<file path="config.mk">
export PLATFORM = ihp-sg13g2
export DESIGN_NAME = sum_accumulator
export DESIGN_NICKNAME = d
export VERILOG_FILES = /design/src/rtl/sum_acc_pkg.sv /design/src/rtl/sum_acc_add.sv /design/src/rtl/sum_accumulator.sv
export SDC_FILE = /design/constraint.sdc
export NUM_CORES = 1
export LEC_CHECK = 0
export ABC_AREA = 1
export BUFFER_PORTS_ARGS = -buffer_cell sg13g2_buf_2
export CELL_PAD_IN_SITES_DETAIL_PLACEMENT = 0
export CELL_PAD_IN_SITES_GLOBAL_PLACEMENT = 1
export CORE_MARGIN = 22
export CORE_UTILIZATION = 46
export CTS_CLUSTER_DIAMETER = 50
export DETAILED_ROUTE_END_ITERATION = 10
export PLACE_DENSITY_LB_ADDON = 0.1
export SLEW_MARGIN = 20
export SYNTH_ARGS = -nofsm -noshare
export SYNTH_HDL_FRONTEND = slang
export SYNTH_SLANG_ARGS = --single-unit
export TNS_END_PERCENT = 20
</file>
<file path="constraint.sdc">
create_clock -name clk -period 4.95 [get_ports clk]
set_input_delay 0.7425 -clock clk [delete_from_list [all_inputs] [get_ports clk]]
set_output_delay 0.7425 -clock clk [all_outputs]
set_load 0.005 [all_outputs]
</file>
<file path="src/rtl/sum_acc_pkg.sv">
// rtl/sum_acc_pkg.sv - shared state encoding and default widths for sum_accumulator
package sum_acc_pkg;

  typedef enum logic [1:0] {
    S_IDLE  = 2'd0,
    S_ACCUM = 2'd1,
    S_DRAIN = 2'd2
  } state_e;

  localparam int SUM_W = 65;
  localparam int ACC_W = 72;
  localparam int CNT_W = 16;

endpackage

</file>
<file path="src/rtl/sum_acc_add.sv">
// rtl/sum_acc_add.sv - accumulator add with carry-out; SUM_ACCUMULATOR_SATURATE_EN clamps on overflow
module sum_acc_add #(
  parameter int ACC_W = sum_acc_pkg::ACC_W
) (
  input  logic [ACC_W-1:0] acc,
  input  logic [ACC_W-1:0] addend,
  output logic [ACC_W-1:0] next_acc,
  output logic             carry
);

  logic [ACC_W-1:0] raw_sum;

  always_comb begin
    {carry, raw_sum} = {1'b0, acc} + {1'b0, addend};
`ifdef SUM_ACCUMULATOR_SATURATE_EN
    // Once clamped, any further non-zero addend carries again, so all-ones holds.
    next_acc = carry ? {ACC_W{1'b1}} : raw_sum;
`else
    next_acc = raw_sum;
`endif
  end

endmodule

</file>
<file path="src/rtl/sum_accumulator.sv">
// rtl/sum_accumulator.sv - accumulates {cout,sum} beats and emits one total per flush
module sum_accumulator #(
  parameter int WIDTH = sum_acc_pkg::SUM_W,
  parameter int ACC_W = sum_acc_pkg::ACC_W,
  parameter int CNT_W = sum_acc_pkg::CNT_W
) (
  input  logic             clk,
  input  logic             rst,
  input  logic             in_valid,
  output logic             in_ready,
  input  logic [WIDTH-1:0] in_sum,
  input  logic             in_cout,
  input  logic             flush,
  output logic             out_valid,
  input  logic             out_ready,
  output logic [ACC_W-1:0] out_acc,
  output logic [CNT_W-1:0] out_count,
  output logic             out_ovf
);

  import sum_acc_pkg::*;

  state_e           state_q, state_d;
  logic [ACC_W-1:0] acc_q, acc_d;
  logic [CNT_W-1:0] cnt_q, cnt_d;
  logic             ovf_q, ovf_d;
  logic             out_valid_q, out_valid_d;

  logic             beat;
  logic [ACC_W-1:0] addend;
  logic [ACC_W-1:0] next_acc;
  logic             carry;

  assign in_ready = (state_q != S_DRAIN);
  assign beat     = in_valid & in_ready;
  assign addend   = ACC_W'({in_cout, in_sum});

  sum_acc_add #(
    .ACC_W(ACC_W)
  ) u_add (
    .acc      (acc_q),
    .addend   (addend),
    .next_acc (next_acc),
    .carry    (carry)
  );

  always_comb begin
    state_d     = state_q;
    acc_d       = acc_q;
    cnt_d       = cnt_q;
    ovf_d       = ovf_q;
    out_valid_d = out_valid_q;
    unique case (state_q)
      S_IDLE, S_ACCUM: begin
        if (beat) begin
          acc_d   = next_acc;
          cnt_d   = (&cnt_q) ? cnt_q : cnt_q + CNT_W'(1);
          ovf_d   = ovf_q | carry;
          state_d = S_ACCUM;
        end
        // A beat in the flush cycle lands in acc_d above, so it is part of the result.
        if (flush) begin
          state_d     = S_DRAIN;
          out_valid_d = 1'b1;
        end
      end
      S_DRAIN: begin
        if (out_ready) begin
          acc_d       = '0;
          cnt_d       = '0;
          ovf_d       = 1'b0;
          out_valid_d = 1'b0;
          state_d     = S_IDLE;
        end
      end
      default: begin
        state_d     = S_IDLE;
        out_valid_d = 1'b0;
      end
    endcase
  end

  always_ff @(posedge clk) begin
    if (rst) begin
      state_q     <= S_IDLE;
      acc_q       <= '0;
      cnt_q       <= '0;
      ovf_q       <= 1'b0;
      out_valid_q <= 1'b0;
    end else begin
      state_q     <= state_d;
      acc_q       <= acc_d;
      cnt_q       <= cnt_d;
      ovf_q       <= ovf_d;
      out_valid_q <= out_valid_d;
    end
  end

  // The result registers only change in DRAIN on the handshake, which keeps them stable.
  assign out_valid = out_valid_q;
  assign out_acc   = acc_q;
  assign out_count = cnt_q;
  assign out_ovf   = ovf_q;

endmodule
</file>
==> flow_summary.toml, run 1 <==
[cts]
clock-root-buffer = "buf_8"
postCtsResizedCells = 0
worstSkewPairLatency_ps = 300
clkTransAtPathRegs_ps = 30
cts_tree = "built"
cts_htree_levels = 4
cts_buffers = 17
postCtsSetupBuffers = 0
cts.sinks = 92
hold_buffers = 0
cts_buffer_depth = 2

[run]
maxCapViolations = 0

[global_route]
grt_use_total = 0.0895
grt_max_degree = 17
antenna_found_initial = 0
grt-ovfl-total = 0
grt_pass1_wl_um = 48300
grt_pass1_vias = 8082

[final_layout]
multi_input_area_um2 = 7970
drive_gt1_frac = 0.167
fillers = 1803
n_antenna_cell = 0
final_area_um2 = 16400
final_common_cell = "a21oi_1"
ff_latch_area_um2 = 4510
area_growth_syn_to_layout_pct = 21.6
fin_nets = 1540
final_core_util = 0.564
final_cell_mix = "a21oi_1 (221), nand2_1 (218), nor2_1 (187), buf_2 (161), inv_1 (144)"

[placed_design]
io_buffers = 161
dp_hpwl_um = 25900
placed_cell_area_um2 = 15600
dp_slack_ps = 1360
gp_congestion = 0.524

[critical_path]
worstSetupPathType = "input pin to flop"
r2r-end = "out_ovf"
ff2ff_path_depth = 38
r2r_start = "out_acc[0]"
worstSetupStartpointType = "input pin"
cp.required_ps = 5130
cp_slowest_stage_delay_ps = 180
path_max_fanout = 6
crit_path_frequent_cell = "nand2_2"
reg2reg_slack_ps = 1970
cp_slowest_cell = "o21ai_1"
cp-end-kind = "flop"
arrival_ps = 3460

[pwr]
power_density_nw_per_um2 = 136
power_w = 0.00223
ir_drop_v = 0.00261
leakagePower_nw = 852

[floorplan]
initial_core_util = 0.464
ios = 162
die_height_um = 215
die_w_um = 215
core_area_um2 = 29100
std_cell_rows = 45
taps = 0
die-area_um2 = 46300

[timing]
setup_tns_ps = 0
fanout_violations = 1
hold_viol_final = 0
slew-limit-headroom = 0.917
rsz0062_at_grt = "false"
setup_viol = 0
layout_min_cycle_time_ps = 3280
max_freq_mhz = 305
worst_pin_slew_ps = 209
finalWorstSetupSlack_ps = 1670
final_max_slew_viol_count = 0
fin_skew_ps = 11.9
fin_crit_sh = 0.662

[synthesis]
synthesis.area_um2 = 13500
ys_top_cells_by_area = "dfrbpq_1 (33%), a21oi_1 (15%), nand2_1 (12%)"
synth_seq_cells = 92
synthCells = 1192
yosysUniqueCellTypes = 28
syn_area_per_cell_um2 = 11.3
synth.top_cell.area_share = 0.335
yosysSeqAreaShare = 0.335
yosysWarnings = 1
synthDominantAreaCellType = "dfrbpq_1"

[drt]
wire_per_inst_um = 20.8
vias = 7873
wl_metal4_um = 398
metal2Wirelength_um = 16100
top_layer = "Metal5"
drt_first_pass_iters = 4
wl_um = 30600
drc_errors = 0
drtIter0Drc = 309
viasPerCell = 5.35
detail-route-antenna-nets = 0
wl_metal3_um = 14100

[outcome]
violations = "fanout limit"
outcome = "finished with violations"

[worst_hold_path]
hp-class = "flop to flop"
worstHoldPathCells = 1
min_to = "state_q[0]"
min-delay-start = "state_q[1]"
[report_power, final]
part / total [W] / switching (W) / internal, W
combinational: 0.000396 / 0.000249 / 0.000147
sequential: 0.00110 / 0.0000304 / 0.00107
clock: 0.000730 / 0.000243 / 0.000486
total: 0.00223 / 0.000523 / 0.00170
[layout make-up]
class                      count  share of cell area
clock inverter                 4             0.00133
multi-input combinational    930               0.486
timing repair buffer         195               0.104
sequential                    92               0.275
tie                           92              0.0407
clock buffer                  17              0.0457
inverter                     141              0.0469
[worst max-delay path, delay by kind of cell]
family	cells	cell delay (ps)
compound gates	1	180
buf+inv	1	60
simple gates	37	2470
[stage by stage]
step                      hold slack, ps  std cells
after floorplan                      248       1283
after global placement               272       1450
after detailed placement             273       1450
after CTS                            283       1471
after global routing                 307       1471
final                                280       1471
[sequential cells by signal (all words and copies together) (netlist names)]
register,cells
out_count,16
out_ovf,1
state_q,2
out_acc,72
out_valid,1
[Yosys cell counts, drive strengths merged]
cell / number
inv: 141
a22oi: 1
o21ai: 64
a221oi: 3
nor2b: 63
dfrbpq: 92
nand3b: 6
a21oi: 221
nand2b: 5
nor3: 26
tiehi: 1
nor2: 191
a21o: 16
nand4: 3
xor2: 2
nand2: 275
buf: 28
nand3: 27
and2: 20
and3: 1
xnor2: 3
or2: 3
[logic make-up after synthesis]
group                     Yosys count  synth area share
AOI/OAI and AO/OA                 305             0.211
xor gates and xnor gates            5           0.00539
buffers and inverters             169            0.0737
DFF                                92             0.335
other                               1          0.000539
and+or+nand+nor                   620             0.375
[layer usage]
layer / track usage / vias to the layer above
Metal2: 0.213 / 3444
Metal3: 0.152 / 67
Metal5: 0 / -
Metal1: - / 4360
Metal4: 0 / 2
[worst max path at each step]
stage | start | endpoint | slack (ps) | cells after the start
2_1_floorplan | in_sum[0] | out_ovf | 1830 | 38
3_3_place_gp | in_sum[0] | out_ovf | 1410 | 39
3_5_place_dp | in_sum[0] | out_ovf | 1360 | 39
4_1_cts | in_sum[0] | out_ovf | 1680 | 39
5_1_grt | in_sum[0] | out_acc[62] | 1340 | 40
6_report | in_sum[0] | out_ovf | 1670 | 39
Power figures use the tool's default switching activity.
==> run 2: changes to the inputs <==
--- a/config.mk
+++ b/config.mk
@@ -10,7 +10,7 @@
 export CELL_PAD_IN_SITES_DETAIL_PLACEMENT = 0
 export CELL_PAD_IN_SITES_GLOBAL_PLACEMENT = 1
 export CORE_MARGIN = 22
-export CORE_UTILIZATION = 46
+export CORE_UTILIZATION = 42
 export CTS_CLUSTER_DIAMETER = 50
 export DETAILED_ROUTE_END_ITERATION = 10
 export PLACE_DENSITY_LB_ADDON = 0.1
==> constraint.sdc (replaced) <==
create_clock -name clk -period 3.27 [get_ports clk]
set_input_delay 0.4905 -clock clk [delete_from_list [all_inputs] [get_ports clk]]
set_output_delay 0.4905 -clock clk [all_outputs]
set_load 0.005 [all_outputs]
==> run 2 against run 1 <==
The run still ends with fanout limit unresolved; critical path depth did not move; final area rose by 0.29%; highest routed layer is now Metal4; core utilization fell by 4.6 points; sequential power rose by 52%; register-to-register slack got worse by 1600 ps.
==> flow_summary.toml, run 2 (synthesis results as in run 1) <==
[timing]
fin_skew_ps = 6.34
fanout_violations = 1
final_max_slew_viol_count = 0
max_freq_mhz = 347
holdWs_ps = 280
setup_tns_ps = 0
slew-limit-headroom = 0.882
rsz0062_at_grt = "false"
hold_viol_final = 0
finalWorstSetupSlack_ps = 385
layout_min_cycle_time_ps = 2880
worst_pin_slew_ps = 296
fin_crit_sh = 0.882
setup_viol = 0

[final_layout]
n_antenna_cell = 0
final_common_cell = "a21oi_1"
final_area_um2 = 16400
area_growth_syn_to_layout_pct = 22.0
fin_nets = 1546
final_cell_mix = "a21oi_1 (221), nand2_1 (217), nor2_1 (187), buf_2 (161), inv_1 (144)"
drive_gt1_frac = 0.167
largest_register_ffs = 72

[cts]
clkTransAtPathRegs_ps = 30
cts_buffer_depth = 2
cts.sinks = 92
hold_buffers = 0
cts_htree_levels = 4
cts_tree = "built"
clock-root-buffer = "buf_8"
worstSkewPairLatency_ps = 300
cts_buffers = 17

[critical_path]
path_max_fanout = 4
cp.required_ps = 3440
worstSetupStartpointType = "input pin"
arrival_ps = 3060
worst-path-buf-inv = 1
cp-end-kind = "flop"
worstSetupPathType = "input pin to flop"
crit_path_frequent_cell = "nand2_2"
critPathTopFamily = "simple AND/OR/NAND/NOR gates"
cp_slowest_cell = "o21ai_1"
cp_slowest_stage_delay_ps = 130

[worst_hold_path]
hp-class = "flop to flop"

[floorplan]
std_cell_rows = 47
taps = 0
die_height_um = 223
core_area_um2 = 31700
die_w_um = 223
ios = 162
die-area_um2 = 49800
initial_core_util = 0.425

[pwr]
leakagePower_nw = 1010
power_w = 0.00337
ir_drop_v = 0.0118
power_density_nw_per_um2 = 205

[global_route]
antenna_found_initial = 0
grt_pass1_vias = 8020
grt_use_total = 0.0840
grt-ovfl-total = 0
grt_max_degree = 17
grt_pass1_wl_um = 48300

[run]
maxCapViolations = 0

[drt]
wl_metal4_um = 476
wire_per_inst_um = 21.0
drc_errors = 0
viasPerCell = 5.33
drt_first_pass_iters = 4
detail-route-antenna-nets = 0
metal2Wirelength_um = 16100
wl_um = 31000
wl_metal3_um = 14400
vias = 7877
drtIter0Drc = 281

[outcome]
violations = "fanout limit"
outcome = "finished with violations"

[placed_design]
dp_slack_ps = 46.5
io_buffers = 161
placed_cell_area_um2 = 15700
dp_hpwl_um = 26500
gp_congestion = 0.517
-- run 2: changes by cell type in the layout (fill, tap and decap cells not counted) --
cell and change:
buf_1 +6, nand2_2 +1, nand2_1 -1
-- run 2: routing by layer --
metal,track usage,share of wire,up-vias
Metal1,-,-,4379
Metal2,0.201,0.52,3409
Metal3,0.141,0.46,89
Metal4,0.000723,0.015,0
Metal5,0,0,-
-- run 2: path summary, 6_finish.rpt --
kind | cells after the start | to | from | slack, ps
worst min-delay path | 1 | state_q[0] | state_q[1] | 280
worst max register to register | 37 | out_acc[64] | out_acc[2] | 410
worst max-delay path | 39 | out_acc[64] | in_sum[0] | 390
worst min register to register | 1 | state_q[0] | state_q[1] | 280
-- run 2: area by class of cell --
class	instances	area, um^2
Clock buffer	17	749
Fill cell	2013	15300
Tie cell	92	668
Inverter	141	769
Sequential cell	92	4510
Multi-Input combinational cell	930	7970
Clock inverter	4	21.8
Timing Repair Buffer	201	1750
-- run 2: where the power goes --
part / switching, W / internal [W] / total, W
combinational: 0.000376 / 0.000224 / 0.000600
clock: 0.000370 / 0.000736 / 0.00111
sequential: 0.0000457 / 0.00162 / 0.00167
total: 0.000792 / 0.00258 / 0.00337
-- run 2: timing repair --
action	in CTS	in global routing
setup endpoints to repair	0	1
setup buffers	0	1
resized for setup	0	1
-- run 2: per-stage QoR --
stage,util,instances
after floorplan,-,1283
after global placement,0.493,1455
after detailed placement,0.493,1455
after CTS,0.518,1476
after global routing,0.518,1477
final,0.518,1477
==> run 3: changes to the inputs <==
--- a/config.mk
+++ b/config.mk
@@ -6,13 +6,13 @@
 export NUM_CORES = 1
 export LEC_CHECK = 0
 export ABC_AREA = 1
-export BUFFER_PORTS_ARGS = -buffer_cell sg13g2_buf_2
 export CELL_PAD_IN_SITES_DETAIL_PLACEMENT = 0
 export CELL_PAD_IN_SITES_GLOBAL_PLACEMENT = 1
 export CORE_MARGIN = 22
-export CORE_UTILIZATION = 42
+export CORE_UTILIZATION = 48
 export CTS_CLUSTER_DIAMETER = 50
 export DETAILED_ROUTE_END_ITERATION = 10
+export DONT_BUFFER_PORTS = 1
 export PLACE_DENSITY_LB_ADDON = 0.1
 export SLEW_MARGIN = 20
 export SYNTH_ARGS = -nofsm -noshare
==> run 3 against run 2 <==
The run still ends with fanout limit unresolved; cell count fell by 12%; register-to-register slack worse by 20 ps; clock power about the same; critical path depth fell by 1; via count down 5.7%; maximum frequency is 0.22% higher; core utilization grew 1.8 points; die area decreased by 10%; flip-flop and latch count is the same; setup slack better by 6.4 ps; combinational power shrank 18%.
==> flow_summary.toml, run 3 (synthesis results as in run 1) <==
[timing]
hold_viol_final = 0
layout_min_cycle_time_ps = 2880
slew-limit-headroom = 0.892
fin_crit_sh = 0.880
rsz0062_at_grt = "false"
fin_skew_ps = 7.09
final_max_slew_viol_count = 0
max_freq_mhz = 347
worst_pin_slew_ps = 270
setup_viol = 0
setup_tns_ps = 0
fanout_violations = 1

[final_layout]
final_area_um2 = 14900
drive_gt1_frac = 0.0691
largest_register_ffs = 72
fin_nets = 1372
fillers = 1753
area_growth_syn_to_layout_pct = 10.5
final_common_cell = "a21oi_1"
final_cell_mix = "a21oi_1 (221), nand2_1 (215), nor2_1 (187), inv_1 (144), tiehi (92)"
n_antenna_cell = 0

[pwr]
power_density_nw_per_um2 = 221
leakagePower_nw = 844
sw_frac_of_total = 0.232
seqPwrFrac = 0.512
clkPwrFrac = 0.338
power_w = 0.00329
ir_drop_v = 0.00973
internal-power_w = 0.00252
p_switching_w = 0.000763
p_comb_frac = 0.150

[cts]
cts.sinks = 92
cts_tree = "built"
hold_buffers = 0
cts_buffers = 17
clock-root-buffer = "buf_8"
cts_htree_levels = 4
cts_buffer_depth = 2
clkTransAtPathRegs_ps = 30
worstSkewPairLatency_ps = 300

[drt]
drt_first_pass_iters = 4
wl_metal3_um = 14100
wire_per_inst_um = 22.9
vias = 7431
detail-route-antenna-nets = 0
wl_metal4_um = 633
drc_errors = 0
metal2Wirelength_um = 15000
drtIter0Drc = 290
wl_um = 29800
viasPerCell = 5.70

[floorplan]
die_height_um = 212
ios = 162
std_cell_rows = 44
taps = 0
die-area_um2 = 44700
initial_core_util = 0.485
core_area_um2 = 27800
die_w_um = 212

[critical_path]
arrival_ps = 3060
critPathTopFamily = "simple AND/OR/NAND/NOR gates"
crit_path_frequent_cell = "nand2_2"
r2r_start = "out_acc[0]"
worstSetupPathType = "flop to flop"
r2r-end = "out_ovf"
crit_path_start = "out_acc[0]"
worstSetupStartpointType = "flop"
reg2reg_slack_ps = 390
ff2ff_path_depth = 38
path_max_fanout = 6
worst-path-stages = 38
cp.required_ps = 3450
cp_slowest_stage_delay_ps = 210
cp-end-kind = "flop"
cp-endpoint = "out_ovf"
worst-path-buf-inv = 0
cp_slowest_cell = "dfrbpq_2"

[global_route]
grt_pass1_wl_um = 46200
grt-ovfl-total = 0
grt_max_degree = 75
grt_use_total = 0.0899
antenna_found_initial = 0
grt_pass1_vias = 7377

[worst_hold_path]
worstHoldPathCells = 1
hp-class = "input pin to flop"

[placed_design]
gp_congestion = 0.539
io_buffers = 0
placed_cell_area_um2 = 14100
dp_hpwl_um = 24700

[run]
maxCapViolations = 0

[outcome]
outcome = "finished with violations"
violations = "fanout limit"
[run 3: worst min-delay path by stage]
stage | to | from | slack (ps)
CTS | state_q[0] | flush | 230
global route | state_q[0] | flush | 220
detailed placement | state_q[0] | state_q[1] | 280
finish | state_q[0] | flush | 250
floorplan | state_q[0] | state_q[1] | 250
global placement | state_q[0] | state_q[1] | 280
[run 3: cell type report]
type	instances	area [um^2]	area share
clock buffer	17	749	0.0503
clock inverter	4	21.8	0.00146
sequential	92	4510	0.303
multi-input combinational	930	7980	0.536
timing repair buffer	27	196	0.0132
inverter	141	769	0.0517
tie	92	668	0.0448
[run 3: worst register-to-register path, delay by kind of cell, from the launching register on]
kind | cells | stage delay, ps
simple gates | 37 | 2410
flops | 1 | 210
compound gates | 1 | 140
[run 3: power by group through the flow]
stage / clock network, W / registers, W / logic [W]
detailed placement: 0 / 0.00170 / 0.000486
global route: 0.00118 / 0.00170 / 0.000564
finish: 0.00111 / 0.00168 / 0.000493
CTS: 0.00114 / 0.00169 / 0.000489
floorplan: 0 / 0.00167 / 0.000396
global placement: 0 / 0.00170 / 0.000485
[run 3: per-layer routing]
layer,GRT usage,up-vias,part of all wire
Metal2,0.210,3300,0.50
Metal3,0.155,96,0.47
Metal5,0,-,0
Metal1,-,4035,-
Metal4,0,0,0.021
[run 3: repair_timing]
action | in CTS | in global routing
hold endpoints to repair | 0 | 0
resized for setup | 0 | 6
endpoints found under the setup margin | 0 | 6
setup buffers | 0 | 2
[run 3: through the flow]
stage | hold slack (ps) | setup slack [ps] | util | cells
floorplan | 248 | 404 | - | 1283
global placement | 279 | 102 | 0.507 | 1280
detailed placement | 277 | 49.8 | 0.507 | 1280
CTS | 226 | 256 | 0.535 | 1301
global route | 217 | 36.5 | 0.536 | 1303
finish | 249 | 392 | 0.536 | 1303
